**src/rtl/smp_bus_pkg.sv**
```systemverilog
// smp_bus_pkg: shared FSM state/op types, core-count limit and saturating increment for smp_bus_ctrl
package smp_bus_pkg;
  localparam int MAX_CORES = 8;
  typedef enum logic [2:0] {IDLE, SNOOP, MEM_RD, MEM_WR, RESP} bus_state_t;
  typedef enum logic {OP_RD = 1'b0, OP_WB = 1'b1} bus_op_t;
  function automatic logic [31:0] sat_inc(input logic [31:0] v);
    return (&v) ? v : v + 32'd1;
  endfunction
endpackage

```
**src/rtl/smp_bus_ctrl_rr_arbiter.sv**
```systemverilog
// rr_arbiter: combinational round-robin pick of the first requester after last_grant
module rr_arbiter import smp_bus_pkg::*; #(
  parameter int N = 2
) (
  input  logic [N-1:0]         req,
  input  logic [$clog2(N)-1:0] last_grant,
  output logic [N-1:0]         grant,
  output logic [$clog2(N)-1:0] grant_idx
);
  localparam int IW = $clog2(N);
  logic          found;
  logic [IW-1:0] k;
  always_comb begin
    grant = '0;
    grant_idx = '0;
    found = 1'b0;
    k = '0;
    for (int i = 1; i <= N; i++) begin
      k = IW'((int'(last_grant) + i) % N);
      if (!found && req[k]) begin
        found = 1'b1;
        grant_idx = k;
        grant[k] = 1'b1;
      end
    end
  end
endmodule

```
**src/rtl/smp_bus_ctrl.sv**
```systemverilog
// smp_bus_ctrl: round-robin snooping shared-bus controller; statistics counters built only with SMP_BUS_STATS_EN
module smp_bus_ctrl import smp_bus_pkg::*; #(
  parameter int NCORES  = 2,
  parameter int AW      = 32,
  parameter int DW      = 32,
  parameter int MEM_LAT = 2
) (
  input  logic                       clk,
  input  logic                       reset,
  input  logic [NCORES-1:0]          req_valid,
  input  logic [NCORES-1:0]          req_op,
  input  logic [NCORES-1:0][AW-1:0]  req_addr,
  input  logic [NCORES-1:0][DW-1:0]  req_wdata,
  output logic [NCORES-1:0]          req_ready,
  output logic [NCORES-1:0]          resp_valid,
  output logic [DW-1:0]              resp_data,
  output logic                       snoop_valid,
  output logic [AW-1:0]              snoop_addr,
  output logic [NCORES-1:0]          snoop_src,
  input  logic [NCORES-1:0]          snoop_hit,
  input  logic [NCORES-1:0][DW-1:0]  snoop_data,
  output logic                       mem_rd,
  output logic                       mem_wr,
  output logic [AW-1:0]              mem_addr,
  output logic [DW-1:0]              mem_wdata,
  input  logic [DW-1:0]              mem_rdata,
  output logic [31:0]                stat_c2c,
  output logic [31:0]                stat_memrd,
  output logic [31:0]                stat_wb
);
  localparam int IW = $clog2(NCORES);
  localparam int CW = $clog2(MEM_LAT + 1);
  bus_state_t        state, state_n;
  logic [AW-1:0]     lat_addr;
  logic [DW-1:0]     lat_wdata, data_r;
  logic [IW-1:0]     last_grant, lat_idx, grant_idx, hit_idx;
  logic [NCORES-1:0] grant, src, hit_mask;
  logic [CW-1:0]     cnt;
  logic              start;
  rr_arbiter #(.N(NCORES)) u_arb (
    .req        (req_valid),
    .last_grant (last_grant),
    .grant      (grant),
    .grant_idx  (grant_idx)
  );
  assign src      = NCORES'(1) << lat_idx;
  assign hit_mask = snoop_hit & ~src;
  assign start    = state == IDLE && |req_valid;
  always_comb begin
    hit_idx = '0;
    for (int i = NCORES - 1; i >= 0; i--) hit_idx = hit_mask[i] ? IW'(i) : hit_idx;
  end
  always_ff @(posedge clk) state <= reset ? IDLE : state_n;
  always_comb begin
    state_n = state;
    case (state)
      IDLE:    state_n = !start ? IDLE : (req_op[grant_idx] == OP_WB) ? MEM_WR : SNOOP;
      SNOOP:   state_n = |hit_mask ? RESP : MEM_RD;
      MEM_RD:  state_n = (cnt == '0) ? RESP : MEM_RD;
      MEM_WR:  state_n = RESP;
      default: state_n = IDLE;
    endcase
  end
  always_ff @(posedge clk) begin
    if (reset) begin
      last_grant <= IW'(NCORES - 1);
      lat_addr   <= '0;
      lat_wdata  <= '0;
      lat_idx    <= '0;
      data_r     <= '0;
      cnt        <= '0;
    end else begin
      if (start) begin
        last_grant <= grant_idx;
        lat_idx    <= grant_idx;
        lat_addr   <= req_addr[grant_idx];
        lat_wdata  <= req_wdata[grant_idx];
      end
      if (state == SNOOP) begin
        data_r <= snoop_data[hit_idx];
        cnt    <= CW'(MEM_LAT - 1);
      end
      if (state == MEM_RD) begin
        cnt <= cnt - CW'(1);
        if (cnt == '0) data_r <= mem_rdata;
      end
    end
  end
  always_comb begin
    req_ready   = (state == IDLE && !reset) ? grant : '0;
    resp_valid  = (state == RESP && !reset) ? src : '0;
    resp_data   = data_r;
    snoop_valid = state == SNOOP && !reset;
    snoop_addr  = snoop_valid ? lat_addr : '0;
    snoop_src   = snoop_valid ? src : '0;
    mem_rd      = state == MEM_RD && !reset;
    mem_wr      = state == MEM_WR && !reset;
    mem_addr    = (mem_rd || mem_wr) ? lat_addr : '0;
    mem_wdata   = mem_wr ? lat_wdata : '0;
  end
`ifdef SMP_BUS_STATS_EN
  logic is_wb, is_hit;
  always_ff @(posedge clk) begin
    if (reset) begin
      is_wb      <= 1'b0;
      is_hit     <= 1'b0;
      stat_c2c   <= '0;
      stat_memrd <= '0;
      stat_wb    <= '0;
    end else begin
      if (start) is_wb <= req_op[grant_idx] == OP_WB;
      if (state == SNOOP) is_hit <= |hit_mask;
      if (state == RESP) begin
        if (is_wb) stat_wb <= sat_inc(stat_wb);
        else if (is_hit) stat_c2c <= sat_inc(stat_c2c);
        else stat_memrd <= sat_inc(stat_memrd);
      end
    end
  end
`else
  assign stat_c2c   = '0;
  assign stat_memrd = '0;
  assign stat_wb    = '0;
`endif
endmodule

```
**config.mk**
```make
export PLATFORM = ihp-sg13g2
export DESIGN_NAME = smp_bus_ctrl
export DESIGN_NICKNAME = d
export VERILOG_FILES = /design/src/rtl/smp_bus_pkg.sv /design/src/rtl/smp_bus_ctrl_rr_arbiter.sv /design/src/rtl/smp_bus_ctrl.sv
export SDC_FILE = /design/constraint.sdc
export NUM_CORES = 1
export LEC_CHECK = 0
export BUFFER_PORTS_ARGS = -buffer_cell sg13g2_buf_2
export CORE_MARGIN = 22
export CORE_UTILIZATION = 47
export CTS_BUF_LIST = sg13g2_buf_4
export DETAILED_ROUTE_END_ITERATION = 7
export PLACE_DENSITY = 0.83
export REMOVE_ABC_BUFFERS = 1
export SYNTH_ARGS = -nofsm -noshare
export SYNTH_HDL_FRONTEND = slang
export SYNTH_HIERARCHICAL = 1
export SYNTH_SLANG_ARGS = --single-unit
```
**constraint.sdc**
```tcl
create_clock -name clk -period 1.1 [get_ports clk]
set_input_delay 0.11 -clock clk [delete_from_list [all_inputs] [get_ports clk]]
set_output_delay 0.11 -clock clk [all_outputs]
set_load 0.01 [all_outputs]
```
# After elaboration in Yosys (flattened, before gate mapping)
# Cells that the tools add are included.
# totals
regBits	103
out_inout_bits	233
elab_cells	80
# op_classes
n_addsub	3
magnitude_cmp	6
n_eq_ne	4
n_shift	1
muxes	39
n_bitwise	3
n_reduce_logical	17
# ops
op	count
two-way mux 32 bit	12
two-way mux 2 bit	9
two-way mux 1 bit	13
case mux 3 bit (4 select lines)	1
logical AND 1 bit	9
less-than comparator 1 x 2 -> 1 bit (second input constant)	4
equality test 3 x 2 -> 1 bit (second input constant)	2
two-way mux 3 bit	2
OR reduction 2 bit	2
equality test 3 x 1 -> 1 bit (second input constant)	1
equality test 3 bit (second input constant)	1
logical NOT 3 bit	1
adder 1 bit (second input constant)	2
AND 2 bit	1
demux 1 bit (select 1 bit)	2
>= comparator 1 bit (second input constant)	2
logical NOT 1 bit	2
logical NOT 2 bit	1
NOT 2 bit	1
bitwise OR 2 bit	1
nonzero test 2 bit	1
<< shifter 1 x 1 -> 2 bit (first input constant)	1
subtractor 2 x 1 -> 2 bit (second input constant)	1
logical OR 1 bit	1

# Depth between registers and ports, before layout
# Gate-level depths: netlist of run 1.
# logic_depth
ltp_word	12
depth_mapped	10
ltp_nobuf	7

# By module
# The synthesis of run 1 kept the hierarchy.
# by_module_without_submodules
module	instances	cells_each	area_per_inst_um2	seq_area_each_um2
smp_bus_ctrl	1	974	12682.7	5045.8
rr_arbiter	1	5	39.9	0.0

# Worst setup path before layout of run 1
# Ideal clock, no wire load.
# synth_timing
path_kind	reg2reg
startpoint	register state[2]
endpoint	register data_r[10], in the netlist resp_data[10]
arrival_ns	0.913
slack_ns	0.059
stages_incl_launch_ff	8
cell_sequence	dfrbpq_1 > buf_8 > inv_8 > nand2_2 > nor4_2 > buf_8 > nand2_2 > a21oi_2
# synth_via
elab_chain_cells	4
word_cells_on_any_way	5
# synth_lines
element	line	rtl
start: declaration	smp_bus_ctrl.sv:33	bus_state_t state, state_n;
start signal: assignment	smp_bus_ctrl.sv:53	always_ff @(posedge clk) state <= reset ? IDLE : state_n;
equality test 3 x 1 -> 1 bit	smp_bus_ctrl.sv:79	if (state == SNOOP) begin
two-way mux 32 bit	smp_bus_ctrl.sv:79	
two-way mux 32 bit	smp_bus_ctrl.sv:85	if (cnt == '0) data_r <= mem_rdata;
two-way mux 32 bit *	smp_bus_ctrl.sv:83	if (state == MEM_RD) begin
end signal: assignment	smp_bus_ctrl.sv:80	data_r <= snoop_data[hit_idx];
end signal: assignment	smp_bus_ctrl.sv:85	
end: declaration	smp_bus_ctrl.sv:35	logic [DW-1:0] lat_wdata, data_r;
# Mark *: on every way between the ends. The rest lies on a longest branch, timed or not.
# A chain may end at the register's enable or synchronous reset.

# Final worst setup path of run 1
# layout_timing
startpoint	register state[2]
endpoint	output port mem_addr[0]
# layout_via
elab_chain_cells	4
word_cells_on_any_way	6
# layout_lines
element	line	rtl
equality test 3 x 2 -> 1 bit (on tied branches)	smp_bus_ctrl.sv:96, smp_bus_ctrl.sv:97	
logical AND 1 bit (on tied branches)	smp_bus_ctrl.sv:96, smp_bus_ctrl.sv:97	
logical OR 1 bit *	smp_bus_ctrl.sv:98	mem_addr = (mem_rd || mem_wr) ? lat_addr : '0;
two-way mux 32 bit *	smp_bus_ctrl.sv:98	
end: declaration	smp_bus_ctrl.sv:24	output logic [AW-1:0] mem_addr,
# Marks and branches as above.

==> qor.txt, run 1 <==
Deepest level of the CTS H-tree: 4
Setup skew after layout: 0.005812 ns
Run status: finished, violations left
Die X: 208.5 um
Most common cell after layout, fill and taps aside: sg13g2_buf_2
Final count of negative-setup-slack endpoints: 179
Count of maximum capacitance violations: 0
Worst reg2reg path depth: 8
Placed Cells incl. Taps: 1,508
Maximum VDD drop: 0.01147 V
Area used by multi-input combinational logic: 0.006209 sq mm
Critical Setup Path Class: reg2out
Total number of tap cells: 0
Data arrival, critical path: 1.15 ns
Unrepaired setup endpoints after global routing: true
Number of buffers added on ports: 368
Actual slew at the worst max-slew pin: 0.2511 ns
Commonest cells after routing, fill and taps aside: sg13g2_buf_2, sg13g2_nand2_1, sg13g2_tiehi, sg13g2_and2_1, sg13g2_o21ai_1
Number of synthesis warnings: 4
Final #Nets: 1,808
Area of all sequential standard cells: 0.005053 sq mm
Cell Area, Synth: 0.01272 sq mm
Number of placed I/O pins: 465
Post-route clock period utilization: 114.6%
Synthesized-area fraction occupied by xor and xnor cells: 0%
Max-fanout violation count: 1
Post-DR wirelength/cell: 26.06 um
Remaining global-route overflow: 0
Clock sink count: 103
Final number of hold-violating endpoints: 0
Vert. Die Dim: 208.5 um
Vias per cell: 4.899
Clock Path Buffers: 2
Top FF cell, synth: sg13g2_dfrbpq_1
Gp weighted congestion: 0.6453
Post-Syn Area per Cell: 13.00 sq um
Static Leakage: 617.7 nW
Source-to-sink clock delay at the later pin of the worst-skew pair: 0.30 ns
Minimum clock period: 1.260 ns
Worst rel slew slack: 89.99%
# diodes: 0
Area growth, synth to finish: 49.90%
Via count of the first global-routing pass: 7,846
Sequential share of the synthesized area: 39.66%
Pre-CTS worst setup slack: -0.07946 ns
Data required time at the worst endpoint: 0.99 ns
Number of standard-cell rows in the floorplan: 43
Cell type with the largest total area after synthesis: sg13g2_dfrbpq_1
Number of flip-flops and latches in the synthesized netlist: 103
DRT Pass-1 Iters: 4
Startpoint of the worst-slack reg-to-reg timing path: state[2]$_SDFF_PP0_
Via count: 7,755
Number of CTS-inserted buffers: 17
Max frequency: 793.5 MHz
Violations in the final reports: fanout limit, setup timing
Initial drt markers: 284
Combinational family with the most area after synthesis: simple AND/OR/NAND/NOR gates
Fin worst setup slack: -0.1602 ns
Reg-to-Reg End: lat_wdata[2]$_SDFFE_PP0P_
DRC errors left: 0
Critical Path End Type: output port
Starting density of the core: 47.68%
Buffer cell driving the clock tree root: sg13g2_buf_4
Area share of the leading cell type in the synthesized netlist: 39.66%
Routed Wire Length: 41,250 um
Post-Layout Cell Count: 1,583
Clock transition at path regs: 0.05 ns
Number of nets with antenna violations after detailed routing: 0
Number of distinct standard cells referenced by the synthesized netlist: 28
Final max-slew violation count: 0
Worst setup slack for register-to-register paths: -0.09 ns
Mux contribution to synthesized area: 0.1426%
Critical path destination: mem_addr[0]
Post-Syn Instances: 979
Clock tree from TritonCTS: done
Global-route wire length before repair: 57,520 um
Worst-path maximum fanout: 8
CP startpoint: state[2]$_SDFF_PP0_
Total power divided by cell area: 612.3 mW/mm^2
Core region area: 0.02668 sq mm
Fraction of final layout cells with drive strength greater than 1: 34.62%
Pin count of the biggest net entering global routing: 17
Complex-gate fraction of the synthesized area: 16.06%
Placed wire-length estimate after detailed placement: 34,100 um
Worst hold-check path type: in2reg
GRT Util Overall: 11.86%
Simple-gate share of the synthesized area: 32.36%
Most area-consuming cells after synthesis: sg13g2_dfrbpq_1, sg13g2_buf_1, sg13g2_nand2_1
Antenna violations before repair: 0
Number of fill cells: 1,305
Startpoint Class: flop
Total die area: 0.04348 sq mm
-- worst min path at each step --
| stage | start | to | slack, ns | cells past startpoint |
|---|---|---|---|---|
| 3_3_place_gp | mem_rdata[24] | resp_data[24]$_SDFF_PP0_ | 0.28 | 3 |
| 2_1_floorplan | reset | resp_data[10]$_SDFF_PP0_ | 0.16 | 1 |
| 5_1_grt | req_addr[48] | lat_addr[16]$_SDFFE_PP0P_ | 0.06 | 5 |
| 3_5_place_dp | mem_rdata[9] | resp_data[9]$_SDFF_PP0_ | 0.28 | 3 |
| 6_report | req_addr[44] | lat_addr[12]$_SDFFE_PP0P_ | 0.09 | 5 |
| 4_1_cts | req_wdata[59] | lat_wdata[27]$_SDFFE_PP0P_ | 0.06 | 5 |
-- Yosys cell counts, types with 6 or more instances --
| cell type | count |
|---|---|
| sg13g2_a21oi_2 | 30 |
| sg13g2_nand3_1 | 33 |
| sg13g2_buf_1 | 138 |
| sg13g2_buf_2 | 28 |
| sg13g2_dfrbpq_1 | 103 |
| sg13g2_nor2_1 | 70 |
| sg13g2_nand2b_1 | 35 |
| sg13g2_a21oi_1 | 72 |
| sg13g2_buf_4 | 6 |
| sg13g2_o21ai_1 | 102 |
| sg13g2_nand2_2 | 31 |
| sg13g2_nand2_1 | 134 |
| sg13g2_nor2b_1 | 70 |
| sg13g2_and2_1 | 102 |
-- layout make-up --
| type | count | area share [%] |
|---|---|---|
| clock buffer | 17 | 1.294 |
| clock inverter | 9 | 0.2569 |
| inverter | 6 | 0.2474 |
| multi-input combinational | 692 | 32.56 |
| sequential | 103 | 26.50 |
| tie | 199 | 7.573 |
| timing repair buffer | 557 | 31.58 |
-- routing by layer --
| metal | global-route usage (%) | wire [um] |
|---|---|---|
| Metal2 | 29.05 | 21490 |
| Metal5 | 0 | 0 |
| Metal3 | 19.44 | 18860 |
| Metal4 | 0 | 908 |
-- power breakdown --
group | switching (mW) | internal, mW | total [mW]
registers | 0.348 | 6.10 | 6.45
clock network | 0.806 | 0.590 | 1.40
logic | 1.95 | 1.88 | 3.83
total | 3.11 | 8.57 | 11.7
-- critical path: stages, from the launching register on --
cell,delay (ns)
sg13g2_dfrbpq_2,0.20
sg13g2_buf_8,0.08
sg13g2_inv_8,0.02
sg13g2_nand2_2,0.07
sg13g2_nor2_2,0.11
sg13g2_buf_8,0.12
sg13g2_buf_8,0.08
sg13g2_and2_1,0.09
sg13g2_buf_2,0.09
-- registers in the layout (all words and copies together), names as in the netlist --
signal	cells
lat_wdata	32
lat_idx	1
last_grant	1
lat_addr	32
resp_data	32
cnt	2
state	3
-- metrics by stage --
step           hold slack (ns)  utilization (%)  setup TNS (ns)  total power, mW  cell area (sq um)
2_1_floorplan           0.1599                -         -397.72            7.599              12720
3_3_place_gp            0.2825            65.95          -1.010            9.825              17600
3_5_place_dp            0.2846            65.95          -1.891            9.944              17600
4_1_cts                0.06458            70.70          -20.00            11.55              18860
5_1_grt                0.05531            71.47          -35.80            12.27              19070
6_report               0.09006            71.47          -15.39            11.68              19070
-- cells by family after synthesis --
family | after synthesis
and+or+nand+nor | 485
buffers and inverters | 182
DFF | 103
AOI/OAI and AO/OA | 206
muxes | 1
other | 2
-- repair_timing --
item / 4_1_cts / 5_1_grt
setup endpoints to repair: 177 / 202
endpoints found under the hold margin: 32 / 0
pin swaps: 6 / 2
resized for setup: 47 / 18
setup buffers: 14 / 4
cloned: 0 / 0
hold buffers: 32 / 0
(Power assumes the default switching activity.)
==> inputs of run 2 (changes only) <==
--- a/config.mk
+++ b/config.mk
@@ -8,7 +8,7 @@
 export BUFFER_PORTS_ARGS = -buffer_cell sg13g2_buf_2
 export CORE_MARGIN = 22
 export CORE_UTILIZATION = 47
-export CTS_BUF_LIST = sg13g2_buf_4
+export CTS_CLUSTER_SIZE = 4
 export DETAILED_ROUTE_END_ITERATION = 7
 export PLACE_DENSITY = 0.83
 export REMOVE_ABC_BUFFERS = 1
==> run 2 against run 1 <==
The run still ends with fanout limit, setup timing unresolved. Via count increased by 2.1%. Register-to-register slack got worse by 0.03 ns. Non-clock buffer count increased by 12. Global-route usage increased by 0.19 points. Worst hold slack improved by 0.0046 ns. Largest power group unchanged.
==> qor.txt, run 2 (synthesized netlist as in run 1, its figures left out) <==
Run status: finished, violations left (unchanged)
Violations in the final reports: fanout limit, setup timing (unchanged)
Maximum VDD drop: 0.02072 V (was 0.01147 V)
Max frequency: 767.1 MHz (was 793.5 MHz)
Worst-path maximum fanout: 8 (unchanged)
Deepest level of the CTS H-tree: 4 (unchanged)
Data required time at the worst endpoint: 0.99 ns (about the same)
Critical Path End Type: output port (unchanged)
Vias per cell: 4.965 (was 4.899)
Vert. Die Dim: 208.5 um (unchanged)
Commonest cells after routing, fill and taps aside: sg13g2_buf_2, sg13g2_nand2_1, sg13g2_tiehi, sg13g2_o21ai_1, sg13g2_and2_1 (was sg13g2_buf_2, sg13g2_nand2_1, sg13g2_tiehi, sg13g2_and2_1, sg13g2_o21ai_1)
Global-route wire length before repair: 58,320 um (was 57,520 um)
Remaining global-route overflow: 0 (unchanged)
Pin count of the biggest net entering global routing: 17 (unchanged)
Source-to-sink clock delay at the later pin of the worst-skew pair: 0.30 ns (about the same)
# diodes: 0 (unchanged)
Final core utilization: 75.36% (was 71.47%)
Final max-slew violation count: 0 (unchanged)
Placed Cells incl. Taps: 1,508 (unchanged)
Worst hold-check path type: in2reg (unchanged)
Overall power: 14.03 mW (was 11.68 mW)
Via count: 7,919 (was 7,755)
Number of CTS-inserted buffers: 17 (unchanged)
Static Leakage: 595.1 nW (was 617.7 nW)
Number of buffers added on ports: 368 (unchanged)
Final number of hold-violating endpoints: 0 (unchanged)
Via count of the first global-routing pass: 7,882 (was 7,846)
Critical path's top delay family: buffers and inverters (unchanged)
Gp weighted congestion: 0.6453 (unchanged)
Highest cell delay on the worst timing path: 0.19 ns (was 0.20 ns)
Clock tree from TritonCTS: done (unchanged)
Initial drt markers: 373 (was 284)
Fraction of final layout cells with drive strength greater than 1: 36.80% (was 34.62%)
Minimum clock period: 1.304 ns (was 1.260 ns)
Worst min-delay path startpoint: req_wdata[59] (was req_addr[44])
Clock sink count: 103 (unchanged)
Buffer cell driving the clock tree root: sg13g2_buf_8 (was sg13g2_buf_4)
Slowest cell on the critical path: sg13g2_dfrbpq_2 (unchanged)
Routed Wire Length: 42,320 um (was 41,250 um)
Number of placed I/O pins: 465 (unchanged)
Most common cell after layout, fill and taps aside: sg13g2_buf_2 (unchanged)
Unrepaired setup endpoints after global routing: true (unchanged)
Data arrival, critical path: 1.19 ns (was 1.15 ns)
Total power divided by cell area: 697.5 mW/mm^2 (was 612.3 mW/mm^2)
Setup skew after layout: 0.002316 ns (was 0.005812 ns)
Number of standard-cell rows in the floorplan: 43 (unchanged)
Total number of tap cells: 0 (unchanged)
Area growth, synth to finish: 58.06% (was 49.90%)
Post-DR wirelength/cell: 26.53 um (was 26.06 um)
Die X: 208.5 um (unchanged)
Worst rel slew slack: 90.42% (was 89.99%)
Core region area: 0.02668 sq mm (unchanged)
CP Buf/Inv Count: 5 (unchanged)
Max-fanout violation count: 1 (unchanged)
Antenna violations before repair: 0 (unchanged)
Post-route clock period utilization: 118.5% (was 114.6%)
Startpoint of the worst-slack reg-to-reg timing path: state[2]$_SDFF_PP0_ (unchanged)
DRT Pass-1 Iters: 4 (unchanged)
Clock Path Buffers: 2 (unchanged)
DRC errors left: 0 (unchanged)
Actual slew at the worst max-slew pin: 0.2402 ns (was 0.2511 ns)
Total die area: 0.04348 sq mm (unchanged)
Count of maximum capacitance violations: 0 (unchanged)
Starting density of the core: 47.68% (unchanged)
CP startpoint: state[2]$_SDFF_PP0_ (unchanged)
Aggregate negative setup slack: -17.46 ns (was -15.39 ns)
Final #Nets: 1,820 (was 1,808)
Placed wire-length estimate after detailed placement: 34,100 um (unchanged)
Number of nets with antenna violations after detailed routing: 0 (unchanged)
Post-Layout Cell Count: 1,595 (was 1,583)
Clock transition at path regs: 0.03 ns (was 0.05 ns)
Final count of negative-setup-slack endpoints: 158 (was 179)
Critical path cell sequence: buf_8 > buf_2 > nor3_2 > buf_8 > buf_16 > and2_1 > buf_2 (was buf_8 > inv_8 > nand2_2 > nor2_2 > buf_8 > buf_8 > and2_1 > buf_2)
Fin worst setup slack: -0.2037 ns (was -0.1602 ns)
Startpoint Class: flop (unchanged)
Critical Setup Path Class: reg2out (unchanged)
GRT Util Overall: 12.06% (was 11.86%)
[run 2: cell types whose count changed in the layout (fill, tap and decap cells not counted), moves of 6 or more]
cell	before	now
sg13g2_a21oi_2	31	37
sg13g2_buf_8	39	63
sg13g2_buf_1	70	56
sg13g2_buf_4	25	14
sg13g2_buf_16	7	22
sg13g2_a21oi_1	71	65
[run 2: area by class of cell]
class	instances	area, sq um
clock buffer	17	749.3
fill	1193	6574
sequential	103	5053
inverter	6	47.17
multi-input combinational	692	6280
tie	199	1444
clock inverter	9	48.99
timing repair buffer	569	6486
[run 2: where the power goes]
| group | internal [mW] | switching (mW) |
|---|---|---|
| combinational | 2.20 | 2.05 |
| clock | 2.20 | 1.10 |
| sequential | 6.13 | 0.352 |
[run 2: layer usage]
metal	up-vias	wire, um	track usage, %
Metal5	-	0	0
Metal1	4170	-	-
Metal2	3563	22400	29.86
Metal3	186	18820	19.35
Metal4	0	1092	0.2066
[run 2: final timing paths]
kind / to / slack, ns / cells after the start
setup / recovery: snoop_addr[9] / -0.20 / 7
hold / removal: lat_wdata[27]$_SDFFE_PP0P_ / 0.09 / 5
setup reg to reg: resp_data[15]$_SDFF_PP0_ / -0.12 / 10
hold reg to reg: lat_wdata[7]$_SDFFE_PP0P_ / 0.33 / 2
[run 2: repair_timing]
item                                   4_1_cts  5_1_grt
pin swaps                                    6        8
gates resized for setup                     46       94
hold buffers                                32        0
setup endpoints to repair                  168      203
setup buffers                               17       12
endpoints found under the hold margin       32        0
[run 2: worst register-to-register path, stage by stage, from the launching register on]
cell	delay [ns]
sg13g2_dfrbpq_2	0.19
sg13g2_buf_8	0.08
sg13g2_buf_2	0.08
sg13g2_buf_2	0.10
sg13g2_nor3_2	0.11
sg13g2_buf_8	0.12
sg13g2_buf_8	0.09
sg13g2_buf_2	0.09
sg13g2_nand3_1	0.11
sg13g2_nand2b_1	0.08
sg13g2_a21oi_2	0.05
[run 2: stage by stage]
| stage | area, sq um | hold slack (ns) | setup slack (ns) |
|---|---|---|---|
| floorplan | 12720 | 0.1599 | -5.061 |
| global placement | 17600 | 0.2825 | -0.06030 |
| detailed placement | 17600 | 0.2846 | -0.07946 |
| CTS | 19410 | 0.07029 | -0.1827 |
| global route | 20110 | 0.08332 | -0.2852 |
| finish | 20110 | 0.09463 | -0.2037 |
